## src/rtl/accum_ctrl_if.sv

```systemverilog
// Sequencer-to-datapath bundle: start/instruction/zero flag in, strobes out.
// Latency: wires only, no state.
// Backpressure: none; the strobes are one-cycle commands that are always accepted.
interface accum_ctrl_if #(
  parameter int NREG = 4
);
  logic            start;
  logic [7:0]      instr_in;
  logic            acc_zero;
  logic            pc_inc;
  logic            pc_load;
  logic [7:0]      pc_target;
  logic [NREG-1:0] load_reg;
  logic [NREG-1:0] dump_reg;
  logic            load_acc;
  logic [1:0]      acc_sel;
  logic [7:0]      imm_out;
  logic [2:0]      alu_op;
  logic            busy;
  logic            halted;
  logic            illegal;

  // The sequencer initiates every register/accumulator/PC transfer.
  modport master (
    input  start, instr_in, acc_zero,
    output pc_inc, pc_load, pc_target, load_reg, dump_reg, load_acc,
           acc_sel, imm_out, alu_op, busy, halted, illegal
  );

  modport slave (
    output start, instr_in, acc_zero,
    input  pc_inc, pc_load, pc_target, load_reg, dump_reg, load_acc,
           acc_sel, imm_out, alu_op, busy, halted, illegal
  );
endinterface

```

## src/rtl/accum_ctrl.sv

```systemverilog
// Instruction sequencer for the 8-bit accumulator datapath (FETCH/DECODE/EXEC, sticky HALT).
// Latency: fixed 3 cycles per instruction; strobes are registered, except JZ's pc_load which follows acc_zero.
// Backpressure: none; the datapath responds to every strobe in the cycle it is issued.
module accum_ctrl #(
  parameter int NREG = 4
) (
  input  logic         clk,
  input  logic         reset_n,
  accum_ctrl_if.master bus
);

  typedef enum logic [2:0] {
    S_IDLE,
    S_FETCH,
    S_DECODE,
    S_EXEC,
    S_HALT
  } state_t;

  state_t          state_q;
  logic [7:0]      ir_q;
  logic            pc_inc_q;
  logic            pc_load_q;
  logic            jz_q;
  logic [NREG-1:0] load_reg_q;
  logic [NREG-1:0] dump_reg_q;
  logic            load_acc_q;
  logic [1:0]      acc_sel_q;
  logic [2:0]      alu_op_q;
  logic            busy_q;
  logic            halted_q;
  logic            illegal_q;

  logic [3:0]      fetch_op;
  logic [3:0]      ir_op;
  logic [3:0]      alu_code;

  assign fetch_op = bus.instr_in[7:4];
  assign ir_op    = ir_q[7:4];
  assign alu_code = ir_op - 4'd3;

  // LDR and the ALU ops read a register through the dump mux.
  function automatic logic reads_reg(input logic [3:0] op);
    return (op == 4'h1) || ((op >= 4'h3) && (op <= 4'h6));
  endfunction

  function automatic logic [NREG-1:0] reg_sel(input logic [1:0] n);
    return NREG'(1) << n;
  endfunction

  // Sequencer state, IR and registered strobes for the state being entered.
  always_ff @(posedge clk or negedge reset_n) begin
    if (!reset_n) begin
      state_q    <= S_IDLE;
      ir_q       <= 8'h00;
      pc_inc_q   <= 1'b0;
      pc_load_q  <= 1'b0;
      jz_q       <= 1'b0;
      load_reg_q <= '0;
      dump_reg_q <= '0;
      load_acc_q <= 1'b0;
      acc_sel_q  <= 2'd0;
      alu_op_q   <= 3'd0;
      busy_q     <= 1'b0;
      halted_q   <= 1'b0;
      illegal_q  <= 1'b0;
    end else begin
      // Strobes last exactly one cycle unless re-armed below.
      pc_inc_q   <= 1'b0;
      pc_load_q  <= 1'b0;
      jz_q       <= 1'b0;
      load_reg_q <= '0;
      dump_reg_q <= '0;
      load_acc_q <= 1'b0;
      acc_sel_q  <= 2'd0;
      alu_op_q   <= 3'd0;
      case (state_q)
        S_IDLE: begin
          if (bus.start) begin
            state_q  <= S_FETCH;
            pc_inc_q <= 1'b1;
            busy_q   <= 1'b1;
          end
        end
        S_FETCH: begin
          ir_q    <= bus.instr_in;
          state_q <= S_DECODE;
          // Select the source register a cycle early so the bus settles before the load.
          if (reads_reg(fetch_op)) dump_reg_q <= reg_sel(bus.instr_in[1:0]);
        end
        S_DECODE: begin
          state_q <= S_EXEC;
          case (ir_op)
            4'h1: begin
              dump_reg_q <= reg_sel(ir_q[1:0]);
              acc_sel_q  <= 2'd1;
              load_acc_q <= 1'b1;
            end
            4'h2: load_reg_q <= reg_sel(ir_q[1:0]);
            4'h3, 4'h4, 4'h5, 4'h6: begin
              dump_reg_q <= reg_sel(ir_q[1:0]);
              alu_op_q   <= alu_code[2:0];
              load_acc_q <= 1'b1;
            end
            4'h7: begin
              acc_sel_q  <= 2'd2;
              load_acc_q <= 1'b1;
            end
            4'h8: pc_load_q <= 1'b1;
            4'h9: jz_q      <= 1'b1;
            default: ;
          endcase
        end
        S_EXEC: begin
          if (ir_op == 4'hF) begin
            state_q  <= S_HALT;
            busy_q   <= 1'b0;
            halted_q <= 1'b1;
          end else begin
            state_q  <= S_FETCH;
            pc_inc_q <= 1'b1;
            if ((ir_op >= 4'hA) && (ir_op <= 4'hE)) illegal_q <= 1'b1;
          end
        end
        S_HALT: ;
        default: begin
          state_q <= S_IDLE;
          busy_q  <= 1'b0;
        end
      endcase
    end
  end

  // Only JZ lets an input reach an output: the branch is taken on the live zero flag.
  assign bus.pc_load   = pc_load_q | (jz_q & bus.acc_zero);
  assign bus.pc_inc    = pc_inc_q;
  assign bus.pc_target = {4'b0000, ir_q[3:0]};
  assign bus.imm_out   = {4'b0000, ir_q[3:0]};
  assign bus.load_reg  = load_reg_q;
  assign bus.dump_reg  = dump_reg_q;
  assign bus.load_acc  = load_acc_q;
  assign bus.acc_sel   = acc_sel_q;
  assign bus.alu_op    = alu_op_q;
  assign bus.busy      = busy_q;
  assign bus.halted    = halted_q;
  assign bus.illegal   = illegal_q;

endmodule

```

## src/flat_wrapper.sv

```systemverilog
// flat-port wrapper written by rule: the top's interface ports become plain ports
module accum_ctrl_flat 
#(
  parameter int NREG = 4
)
  (clk, reset_n, bus_start, bus_instr_in, bus_acc_zero, bus_pc_inc, bus_pc_load, bus_pc_target, bus_load_reg, bus_dump_reg, bus_load_acc, bus_acc_sel, bus_imm_out, bus_alu_op, bus_busy, bus_halted, bus_illegal);
  accum_ctrl_if #(.NREG(NREG)) bus_i ();
  input  logic clk;
  input  logic reset_n;
  input wire logic [$bits(bus_i.start)-1:0] bus_start;
  input wire logic [$bits(bus_i.instr_in)-1:0] bus_instr_in;
  input wire logic [$bits(bus_i.acc_zero)-1:0] bus_acc_zero;
  output wire logic [$bits(bus_i.pc_inc)-1:0] bus_pc_inc;
  output wire logic [$bits(bus_i.pc_load)-1:0] bus_pc_load;
  output wire logic [$bits(bus_i.pc_target)-1:0] bus_pc_target;
  output wire logic [$bits(bus_i.load_reg)-1:0] bus_load_reg;
  output wire logic [$bits(bus_i.dump_reg)-1:0] bus_dump_reg;
  output wire logic [$bits(bus_i.load_acc)-1:0] bus_load_acc;
  output wire logic [$bits(bus_i.acc_sel)-1:0] bus_acc_sel;
  output wire logic [$bits(bus_i.imm_out)-1:0] bus_imm_out;
  output wire logic [$bits(bus_i.alu_op)-1:0] bus_alu_op;
  output wire logic [$bits(bus_i.busy)-1:0] bus_busy;
  output wire logic [$bits(bus_i.halted)-1:0] bus_halted;
  output wire logic [$bits(bus_i.illegal)-1:0] bus_illegal;
  assign bus_i.start = bus_start;
  assign bus_i.instr_in = bus_instr_in;
  assign bus_i.acc_zero = bus_acc_zero;
  assign bus_pc_inc = bus_i.pc_inc;
  assign bus_pc_load = bus_i.pc_load;
  assign bus_pc_target = bus_i.pc_target;
  assign bus_load_reg = bus_i.load_reg;
  assign bus_dump_reg = bus_i.dump_reg;
  assign bus_load_acc = bus_i.load_acc;
  assign bus_acc_sel = bus_i.acc_sel;
  assign bus_imm_out = bus_i.imm_out;
  assign bus_alu_op = bus_i.alu_op;
  assign bus_busy = bus_i.busy;
  assign bus_halted = bus_i.halted;
  assign bus_illegal = bus_i.illegal;
  accum_ctrl #(.NREG(NREG)) u_core (.clk(clk), .reset_n(reset_n), .bus(bus_i));
endmodule
```

## config.mk

```make
export PLATFORM = ihp-sg13g2
export DESIGN_NAME = accum_ctrl_flat
export DESIGN_NICKNAME = d
export VERILOG_FILES = /design/src/rtl/accum_ctrl_if.sv /design/src/rtl/accum_ctrl.sv /design/src/flat_wrapper.sv
export SDC_FILE = /design/constraint.sdc
export NUM_CORES = 1
export LEC_CHECK = 0
export ABC_AREA = 1
export BUFFER_PORTS_ARGS = -buffer_cell sg13g2_buf_2
export CAP_MARGIN = 20
export CORE_MARGIN = 20
export CORE_UTILIZATION = 47
export CTS_BUF_LIST = sg13g2_buf_8
export CTS_CLUSTER_DIAMETER = 80
export DETAILED_ROUTE_END_ITERATION = 16
export GPL_ROUTABILITY_DRIVEN = 0
export GPL_TIMING_DRIVEN = 0
export PLACE_DENSITY = 0.87
export SLEW_MARGIN = 20
export SYNTH_ARGS = -nofsm -noshare
export SYNTH_HDL_FRONTEND = slang
export SYNTH_SLANG_ARGS = --single-unit
```

## constraint.sdc

```tcl
create_clock -name clk -period 0.8 [get_ports clk]
set_input_delay 0.12 -clock clk [delete_from_list [all_inputs] [get_ports clk]]
set_output_delay 0.12 -clock clk [all_outputs]
set_load 0.005 [all_outputs]
```

# Yosys cells after proc, flatten, opt, wreduce, memory -nomap -nowiden
# Cells that the tools add are included.
# word_totals
in_bits,12
elab_cells,78
out_inout_bits,35
regBits,31
# classes
n_reduce_logical,12
n_eq_ne,17
order_cmp,4
n_bitwise,5
muxes,24
shifts,2
n_addsub,1
# ops
cell,n
"== test 4 x 3 -> 1 bit, second input constant",4
2-to-1 mux 4 bit,4
case mux 3 bit (5 select lines),1
"== test 4 bit, second input constant",3
2-to-1 mux 3 bit,4
2-to-1 mux 1 bit,10
"== test 4 x 1 -> 1 bit, second input constant",2
"== test 4 x 2 -> 1 bit, second input constant",2
case mux 4 bit (2 select lines),1
"left shift 1 x 2 -> 4 bit, first input constant",2
"== test 3 x 2 -> 1 bit, second input constant",2
AND reduction 3 bit,2
OR reduction 6 bit,1
OR reduction 5 bit,1
">= comparator 4 x 2 -> 1 bit, second input constant",1
">= comparator 4 bit, second input constant",1
"less-or-equal comparator 4 x 3 -> 1 bit, second input constant",1
"less-or-equal comparator 4 bit, second input constant",1
case mux 2 bit (2 select lines),1
AND reduction 2 bit,2
OR reduction 4 bit,1
"== test 3 x 1 -> 1 bit, second input constant",1
"== test 3 bit, second input constant",1
logical NOT 3 bit,1
other kinds (12),15

# Depth between registers and ports, before layout
# Gate-level depths: netlist of run 1.
# logic_depth
ltp_word,5
ltp_mapped,8
depth_no_buf,7

# Worst setup path before layout of run 1
# OpenSTA, ideal clock, no wires.
# synth_timing
path_type,flip-flop to flip-flop
start,register u_core.ir_q[4]
end,register u_core.busy_q (netlist: u_core.bus.busy)
required_ns,0.681
path_stages_with_launch,6
period_less_slack_ns,0.738
path_slack_ns,0.062
n_path_buf,0
t_arrival_ns,0.619
setup_ns,0.119
cell_sequence,dfrbpq_1 nand2_2 o21ai_1 nand2_1 nand2_1 nand2_1
# synth_via
elab_chain_cells,3
# synth_rtl
element,line,source
from (decl),accum_ctrl.sv:21,logic [7:0] ir_q;
from (signal assigned),accum_ctrl.sv:86,ir_q <= bus.instr_in;
== test 4 bit,accum_ctrl.sv:115,if (ir_op == 4'hF) begin
!= test 2 x 1 -> 1 bit (no source line),--,
AND reduction 3 bit (no source line),--,
to (signal assigned),accum_ctrl.sv:82,busy_q <= 1'b1;
to (signal assigned),accum_ctrl.sv:117,busy_q <= 1'b0;
to (signal assigned),accum_ctrl.sv:128,busy_q <= 1'b0;
to (decl),accum_ctrl.sv:30,logic busy_q;
# No other way between the ends.
# A chain may end at the register's enable or synchronous reset.

# Worst setup path after layout of run 1
# layout_timing
start,register u_core.state_q[2]
end,register u_core.busy_q (netlist: u_core.bus.busy)
# layout_via
elab_chain_cells,4
word_cells_on_any_way,11
cone_classes,eq/ne (6); mux (1); bitwise (1); reduce/logical (3)
# layout_rtl
element,line,source
from (decl),accum_ctrl.sv:20,state_t state_q;
from (signal assigned),accum_ctrl.sv:54,state_q <= S_IDLE;
from (signal assigned),accum_ctrl.sv:80,state_q <= S_FETCH;
from (signal assigned),accum_ctrl.sv:87,state_q <= S_DECODE;
== test 3 bit (tied with other cells),accum_ctrl.sv:77,case (state_q)
OR reduction 3 bit (no source line),--,
inverter 1 bit (no source line),--,
AND reduction 3 bit (no source line),--,
to (signal assigned),accum_ctrl.sv:64,busy_q <= 1'b0;
to (signal assigned),accum_ctrl.sv:82,
to (signal assigned),accum_ctrl.sv:117,
# Several ways; a longest one is shown, not always the timed one.

==> impl_metrics.ini, run 1 <==
[floorplan]
taps = 0
row_count = 18
die_height_um = 111.4
start_util_pct = 49.55
die_area_um2 = 12410
core_area_um2 = 4834
io-pin-count = 47
die_w_um = 111.4

[timing]
report.final.hold_viol_count = 0
period_share_pct = 105.7
finalMaxSlewViolations = 0
max_freq_mhz = 1183
fin_crit_ns = 0.8455
worst_slew_pin_slew_ns = 0.2360
whs_ns = 0.1493
rsz0062_at_grt = true
setup_viol = 5
max_slew_margin_pct = 90.59
clock-skew-final_ns = 0.004045
drv_fanout = 0
fin_ws_ns = -0.04547
tns_ns = -0.1006

[logic_synthesis]
synth_seq_cells = 30
synth_comb_area_leader = simple AND/OR/NAND/NOR gates
ys_warn_count = 1
synth_top_area_cell = dfrbpq_1
postSynthAreaPerCell_um2 = 17.48
syn_inst = 137
synthTopCellsByArea = dfrbpq_1, buf_1, nand2_1, o21ai_1, nor2_1
synth-simple-area-share_pct = 17.96
synth_area_um2 = 2395
synth_compound_area_share_pct = 6.739
synth.mux.area_fraction_pct = 3.030
synth-seq-area-share_pct = 61.37
ys_types = 21
synth_xor_area_share_pct = 0
synth_top_cell_area_share_pct = 61.37

[route]
vias = 1098
viasPerCell = 4.946
dr.pass1.iters = 4
wl_per_cell_um = 21.20
route.detailed.drc = 0
routed_wl_um = 4706
drt_iter0_drc = 106
antenna_left = 0

[clock_tree]
htreeDepth = 3
cts_buffers = 9
cts_buffer_depth = 2
postCtsHoldBufs = 0
clock_latency_ns = 0.17
root_buffer = buf_8
clk_pin_slew_ns = 0.03
cts.sink_count = 30
cts_tree = done

[finish]
layout_commonest_cell = buf_1
antenna_cells = 0
largest_register_ffs = 8
drive_gt1_share_pct = 31.53
synthToLayoutAreaGrowth_pct = 37.58
fill_cells = 242
layout_common_cells = buf_1, buf_2, dfrbpq_1
final_nets = 234

[global_route]
grt_use_metal4_pct = 0
antenna_found_initial = 0
grt_max_degree = 9
track_usage_pct = 5.494
grt-busiest-layer = Metal2
grt_pass1_vias = 1127
grt_pass1_wl_um = 7077
overflow = 0
use_metal2_pct = 14.47
grt_util_metal3_pct = 8.324

[worst_setup_path]
crit_required_ns = 0.85
critPathCaptureType = flop
critPathLaunchType = flop
r2r_end = u_core.bus.busy
r2r_slack_ns = -0.05
worstReg2RegStart = u_core.state_q[2]
cp_max_fo = 5
arrival_ns = 0.90
criticalPathCategory = reg2reg
startpoint = u_core.state_q[2]
r2r_cells = 9
crit_path_end = u_core.bus.busy

[run_status]
violations = negative setup slack
status = complete, but fails checks

[placement]
port_buffers = 37
dp_hpwl_um = 3448

[job]
drv_cap = 0

[power_and_ir_drop]
power_per_cell_area_nw_per_um2 = 1774
cellLeakagePower_nw = 118.3
vdd_drop_max_v = 0.02578

[hold_path]
hold_class = in2reg
metal layers:
layer / wire, um / vias up / share of wire (%)
Metal1: - / 609 / -
Metal2: 2751 / 471 / 58
Metal3: 1888 / 18 / 40
Metal4: 66 / 0 / 1.4
Metal5: 0 / - / 0
how the worst min path moves through the flow:
stage / startpoint / slack, ns / cells past startpoint / endpoint
floorplan: reset_n / 0.22 / 0 / u_core.bus.acc_sel[0]
global placement: u_core.bus.halted / 0.27 / 1 / u_core.bus.halted
detailed placement: u_core.bus.illegal / 0.28 / 2 / u_core.bus.illegal
CTS: bus_instr_in[3] / 0.14 / 2 / u_core.ir_q[3]
global route: bus_instr_in[3] / 0.14 / 2 / u_core.ir_q[3]
finish: bus_instr_in[3] / 0.15 / 2 / u_core.ir_q[3]
power breakdown:
part | internal (W) | switching [W] | total [W]
logic | 0.000909 | 0.000824 | 0.00173
clock network | 0.000829 | 0.000414 | 0.00124
registers | 0.00266 | 0.000209 | 0.00287
area by class of cell:
class | instances | area, um2 | area share, %
Timing Repair Buffer | 67 | 602.4 | 18.28
Clock inverter | 2 | 10.89 | 0.3304
Inverter | 14 | 92.53 | 2.808
Multi-Input combinational cell | 73 | 682.2 | 20.70
Clock buffer | 9 | 212.3 | 6.443
Tie cell | 9 | 65.32 | 1.982
Buffer | 18 | 147.0 | 4.460
Sequential cell | 30 | 1482 | 44.99
Yosys cell counts:
cell and count:
buf_4 1, mux2_1 4, nand4_1 1, nor3_1 4
nor2_2 1, nand3_1 9, a22oi_1 2, nor2b_1 3
nand2_2 4, nand2_1 16, a21o_1 1, inv_4 3
o21ai_1 12, buf_8 1, buf_1 17, nand2b_1 1
nor2_1 13, inv_1 11, dfrbpq_1 30, a21oi_1 2
tielo 1
per-stage QoR:
| step | total power, W | cell area [um2] | setup WS [ns] | util, % | std cells |
|---|---|---|---|---|---|
| floorplan | 0.003653 | 2453 | 0.06164 | - | 145 |
| global placement | 0.004110 | 2789 | -0.06250 | 57.70 | 182 |
| detailed placement | 0.004191 | 2832 | -0.1963 | 58.60 | 188 |
| CTS | 0.005688 | 3202 | -0.02756 | 66.25 | 212 |
| global route | 0.006151 | 3295 | -0.09398 | 68.17 | 222 |
| finish | 0.005846 | 3295 | -0.04547 | 68.17 | 222 |
worst max-delay path, cell delays in order, from the launching register on:
cell and delay (ns):
dfrbpq_2 0.21, inv_4 0.03, nand3_1 0.04, buf_4 0.11, buf_1 0.08, nand2_2 0.05, nor2b_1 0.07, nand2_1 0.07
nand2_1 0.04, nand2_1 0.04
timing repair:
action	4_1_cts	5_1_grt
endpoints found under the setup margin	13	23
gates resized for setup	10	5
pin swaps	3	11
setup buffers	13	12
logic make-up (layout without fill, tap and decap cells):
group                  count (synthesis)  in the layout
DFF                                   30             30
muxes                                  4              4
buffers and inverters                 33            110
other                                  1              9
and+or+nand+nor                       52             52
AOI/OAI and AO/OA                     17             17
(Power assumes the default switching activity.)
==> run 2: changes to the inputs <==
--- a/config.mk
+++ b/config.mk
@@ -9,14 +9,14 @@
 export BUFFER_PORTS_ARGS = -buffer_cell sg13g2_buf_2
 export CAP_MARGIN = 20
 export CORE_MARGIN = 20
-export CORE_UTILIZATION = 47
+export CORE_UTILIZATION = 52
 export CTS_BUF_LIST = sg13g2_buf_8
 export CTS_CLUSTER_DIAMETER = 80
 export DETAILED_ROUTE_END_ITERATION = 16
 export GPL_ROUTABILITY_DRIVEN = 0
 export GPL_TIMING_DRIVEN = 0
-export PLACE_DENSITY = 0.87
-export SLEW_MARGIN = 20
+export PLACE_DENSITY = 0.89
+export SLEW_MARGIN = 40
 export SYNTH_ARGS = -nofsm -noshare
 export SYNTH_HDL_FRONTEND = slang
 export SYNTH_SLANG_ARGS = --single-unit
==> constraint.sdc (replaced) <==
create_clock -name clk -period 0.95 [get_ports clk]
set_input_delay 0.1425 -clock clk [delete_from_list [all_inputs] [get_ports clk]]
set_output_delay 0.1425 -clock clk [all_outputs]
set_load 0.005 [all_outputs]
==> impl_metrics.ini, run 2 (same netlist as run 1, synthesis figures left out) <==
[route]
vias = 1054
drt-metal2-wl_um = 2377
wl_metal4_um = 176
wl_per_cell_um = 22.68
antenna_left = 0
routed_wl_um = 4514
dr.pass1.iters = 4
route.detailed.drc = 0
drt_iter0_drc = 52
viasPerCell = 5.296
dr_wl_metal3_um = 1960

[timing]
max_freq_mhz = 1118
clock-skew-final_ns = 0.001383
drv_fanout = 0
fin_ws_ns = 0.05593
rsz0062_at_grt = false
worst_slew_pin_slew_ns = 0.2221
period_share_pct = 94.11
max_slew_margin_pct = 91.14
report.final.hold_viol_count = 0
fin_crit_ns = 0.8941
tns_ns = 0
finalMaxSlewViolations = 0
setup_viol = 0

[floorplan]
die_area_um2 = 11630
die_w_um = 107.9
core_area_um2 = 4349
row_count = 17
start_util_pct = 55.07
io-pin-count = 47
taps = 0
die_height_um = 107.9

[power_and_ir_drop]
vdd_drop_max_v = 0.005387
power.total_w = 0.004585
cellLeakagePower_nw = 104.8
power_per_cell_area_nw_per_um2 = 1499

[clock_tree]
cts_buffer_depth = 2
root_buffer = buf_8
clock_latency_ns = 0.16
cts.sink_count = 30
htreeDepth = 3
cts_buffers = 9
cts_tree = done
clk_pin_slew_ns = 0.02
postCtsHoldBufs = 0

[job]
drv_cap = 0

[worst_setup_path]
critPathCaptureType = flop
crit_required_ns = 1.00
worstReg2RegStart = u_core.state_q[1]
cp_max_fo = 8
startpoint = u_core.state_q[1]
arrival_ns = 0.94
criticalPathCategory = reg2reg
r2r_cells = 6
r2r_slack_ns = 0.06
r2r_end = u_core.ir_q[5]
critPathLaunchType = flop

[finish]
post-route-util_pct = 70.34
largest_register_ffs = 8
fill_cells = 193
multi_input_area_um2 = 664.1
antenna_cells = 0
final_nets = 211
regArea_um2 = 1471
layout_common_cells = buf_2, dfrbpq_1, buf_1
layout_commonest_cell = buf_2
drive_gt1_share_pct = 29.15
stdcell_count = 199
synthToLayoutAreaGrowth_pct = 27.73

[global_route]
antenna_found_initial = 0
grt_pass1_wl_um = 6890
grt_max_degree = 9
overflow = 0
track_usage_pct = 5.775
grt_pass1_vias = 1068

[placement]
port_buffers = 37
dp_hpwl_um = 3670
dp_worst_setup_slack_ns = -0.005260
dpl.cell_count = 187

[run_status]
status = finished, final reports clean

[hold_path]
hold_class = in2async
run 2: changes by cell type in the layout (fill, tap and decap cells not counted):
cell      delta
nor2_1       +2
nor3_1       +1
nor2b_2      -1
dfrbpq_2     -6
buf_1       -21
buf_16       -1
dfrbpq_1     +6
nor3_2       -1
nor2_2       -2
nor2b_1      +1
buf_2        -1
run 2: stage by stage:
stage               instance area, um2  hold WS (ns)
floorplan                         2453        0.2395
global placement                  2789        0.2730
detailed placement                2825        0.2751
CTS                               3050        0.1539
global route                      3059        0.1526
finish                            3059        0.1572
run 2: how the worst max path moves through the flow:
stage	endpoint	slack, ns	depth (start not counted)
detailed placement	u_core.ir_q[5]	-0.005	6
floorplan	u_core.bus.busy	0.21	5
CTS	u_core.ir_q[5]	0.05	6
finish	u_core.ir_q[5]	0.06	6
global placement	u_core.bus.busy	0.13	5
global route	u_core.ir_q[5]	0.005	6
run 2: layout make-up:
type | count | share of cell area (%)
Clock inverter | 2 | 0.3559
Clock buffer | 9 | 6.940
Tie cell | 9 | 2.135
Buffer | 19 | 5.279
Inverter | 14 | 3.025
Timing Repair Buffer | 43 | 12.46
Multi-Input combinational cell | 73 | 21.71
Sequential cell | 30 | 48.10
run 2: power breakdown:
part / internal [W] / switching, W
registers: 0.00222 / 0.000208
clock network: 0.000699 / 0.000339
logic: 0.000548 / 0.000574
run 2: critical path, stage by stage, from the launching register on:
cell,delay (ns)
dfrbpq_1,0.23
inv_4,0.04
nand3_1,0.04
buf_4,0.12
buf_8,0.08
buf_2,0.11
mux2_1,0.17
run 2: repair_timing:
action | 4_1_cts | 5_1_grt
gates resized for setup | 1 | 1
setup endpoints to repair | 1 | 3
setup buffers | 0 | 1
cloned | 0 | 0
pin swaps | 0 | 1
run 2: routing by layer:
layer	global-route usage, %	up-vias	part of all wire (%)
Metal2	14.90	454	53
Metal1	-	566	-
Metal4	0.3435	0	3.9
Metal5	0	-	0
Metal3	8.679	34	43
==> run 3: changes to the inputs <==
--- a/config.mk
+++ b/config.mk
@@ -9,13 +9,13 @@
 export BUFFER_PORTS_ARGS = -buffer_cell sg13g2_buf_2
 export CAP_MARGIN = 20
 export CORE_MARGIN = 20
-export CORE_UTILIZATION = 52
+export CORE_UTILIZATION = 40
 export CTS_BUF_LIST = sg13g2_buf_8
 export CTS_CLUSTER_DIAMETER = 80
 export DETAILED_ROUTE_END_ITERATION = 16
 export GPL_ROUTABILITY_DRIVEN = 0
 export GPL_TIMING_DRIVEN = 0
-export PLACE_DENSITY = 0.89
+export PLACE_DENSITY = 0.72
 export SLEW_MARGIN = 40
 export SYNTH_ARGS = -nofsm -noshare
 export SYNTH_HDL_FRONTEND = slang
==> impl_metrics.ini, run 3 (same netlist as run 1, synthesis figures left out) <==
[global_route]
grt_pass1_vias = 1080
overflow = 0
grt_max_degree = 9
track_usage_pct = 4.672
grt_use_metal4_pct = 0
use_metal2_pct = 12.36
antenna_found_initial = 0
grt_util_metal3_pct = 7.010
grt-busiest-layer = Metal2
grt_pass1_wl_um = 6912

[power_and_ir_drop]
power_per_cell_area_nw_per_um2 = 1481
power.total_w = 0.004544
vdd_drop_max_v = 0.005380
cellLeakagePower_nw = 171.8

[clock_tree]
root_buffer = buf_8
clk_pin_slew_ns = 0.02
cts_buffers = 9
cts_buffer_depth = 2
htreeDepth = 3
clock_latency_ns = 0.16
cts.sink_count = 30
cts_tree = done

[worst_setup_path]
cp_max_fo = 8
arrival_ns = 0.93
crit_required_ns = 0.99
critPathLaunchType = flop
r2r_slack_ns = 0.06
criticalPathCategory = reg2reg
critPathCaptureType = flop

[timing]
max_freq_mhz = 1122
whs_ns = 0.1737
tns_ns = 0
finalMaxSlewViolations = 0
max_slew_margin_pct = 90.64
drv_fanout = 0
period_share_pct = 93.79
worst_slew_pin_slew_ns = 0.2347
clock-skew-final_ns = 0.002394
setup_viol = 0
fin_crit_ns = 0.8910
report.final.hold_viol_count = 0

[hold_path]
hold_class = in2reg

[floorplan]
core_area_um2 = 5516
row_count = 19
die_area_um2 = 13780
die_w_um = 117.4
start_util_pct = 43.42
io-pin-count = 47
taps = 0
die_height_um = 117.4

[route]
route.detailed.drc = 0
routed_wl_um = 4377
antenna_left = 0
drt_iter0_drc = 47
viasPerCell = 5.095
dr.pass1.iters = 4
wl_per_cell_um = 21.89
vias = 1019

[run_status]
status = finished, final reports clean

[finish]
largest_register_ffs = 8
stdcell_count = 200
synthToLayoutAreaGrowth_pct = 28.11
layout_common_cells = buf_2, dfrbpq_1, buf_1
layout_commonest_cell = buf_2
fill_cells = 313
antenna_cells = 0
final_nets = 212
drive_gt1_share_pct = 29.50

[job]
drv_cap = 0

[placement]
port_buffers = 37
dpl.cell_count = 188
dp_hpwl_um = 3569
## run 3: cell count changes in the layout (fill, tap and decap cells not counted), sizes merged
| cell | before | now |
|---|---|---|
| buf | 71 | 72 |
## run 3: metal layers
metal,vias up,wire (um)
Metal5,-,0
Metal4,0,60
Metal3,10,1807
Metal2,444,2508
Metal1,565,-
## run 3: where the power goes
| group | total, W | internal (W) | switching, W |
|---|---|---|---|
| registers | 0.00243 | 0.00222 | 0.000204 |
| clock network | 0.00103 | 0.000698 | 0.000332 |
| logic | 0.00109 | 0.000548 | 0.000540 |
## run 3: cell type report
| cell class | count | area (um2) | area share, % |
|---|---|---|---|
| flip-flops and latches | 30 | 1473 | 48.02 |
| multi-input cells | 73 | 664.1 | 21.64 |
| tie cells | 9 | 65.32 | 2.129 |
| repair buffers | 44 | 388.3 | 12.66 |
| plain buffers | 19 | 161.5 | 5.263 |
| clock buffers | 9 | 212.3 | 6.919 |
| inverters | 14 | 92.53 | 3.016 |
| clock inverters | 2 | 10.89 | 0.3548 |
## run 3: stage by stage
| step | setup slack (ns) | instance area (um2) | util [%] |
|---|---|---|---|
| final | 0.05899 | 3068 | 55.63 |
| after floorplan | 0.2116 | 2453 | - |
| after detailed placement | -0.05373 | 2832 | 51.35 |
| after CTS | 0.02014 | 3057 | 55.43 |
| after global placement | 0.1160 | 2789 | 50.56 |
| after global routing | -0.005958 | 3068 | 55.63 |
## run 3: worst paths after layout
check	cells after the start	from	end
worst min-delay path	2	bus_instr_in[2]	u_core.ir_q[2]
worst max register to register	6	u_core.state_q[2]	u_core.ir_q[3]
min in group asynchronous	2	reset_n	u_core.bus.load_reg[1]
worst max-delay path	6	u_core.state_q[2]	u_core.ir_q[3]
max in group asynchronous	4	reset_n	u_core.bus.load_reg[0]
worst min register to register	2	u_core.bus.busy	u_core.bus.busy
## run 3: critical path, cell delays in order (launching register included)
cell      delay, ns
dfrbpq_2       0.21
inv_4          0.04
nand3_1        0.04
buf_4          0.11
buf_8          0.08
buf_2          0.12
mux2_1         0.18
## run 3: timing repair
action                     in CTS  in global routing
gates resized for setup         1                  2
setup buffers                   0                  1
setup endpoints to repair       3                  4
hold buffers                    0                  0
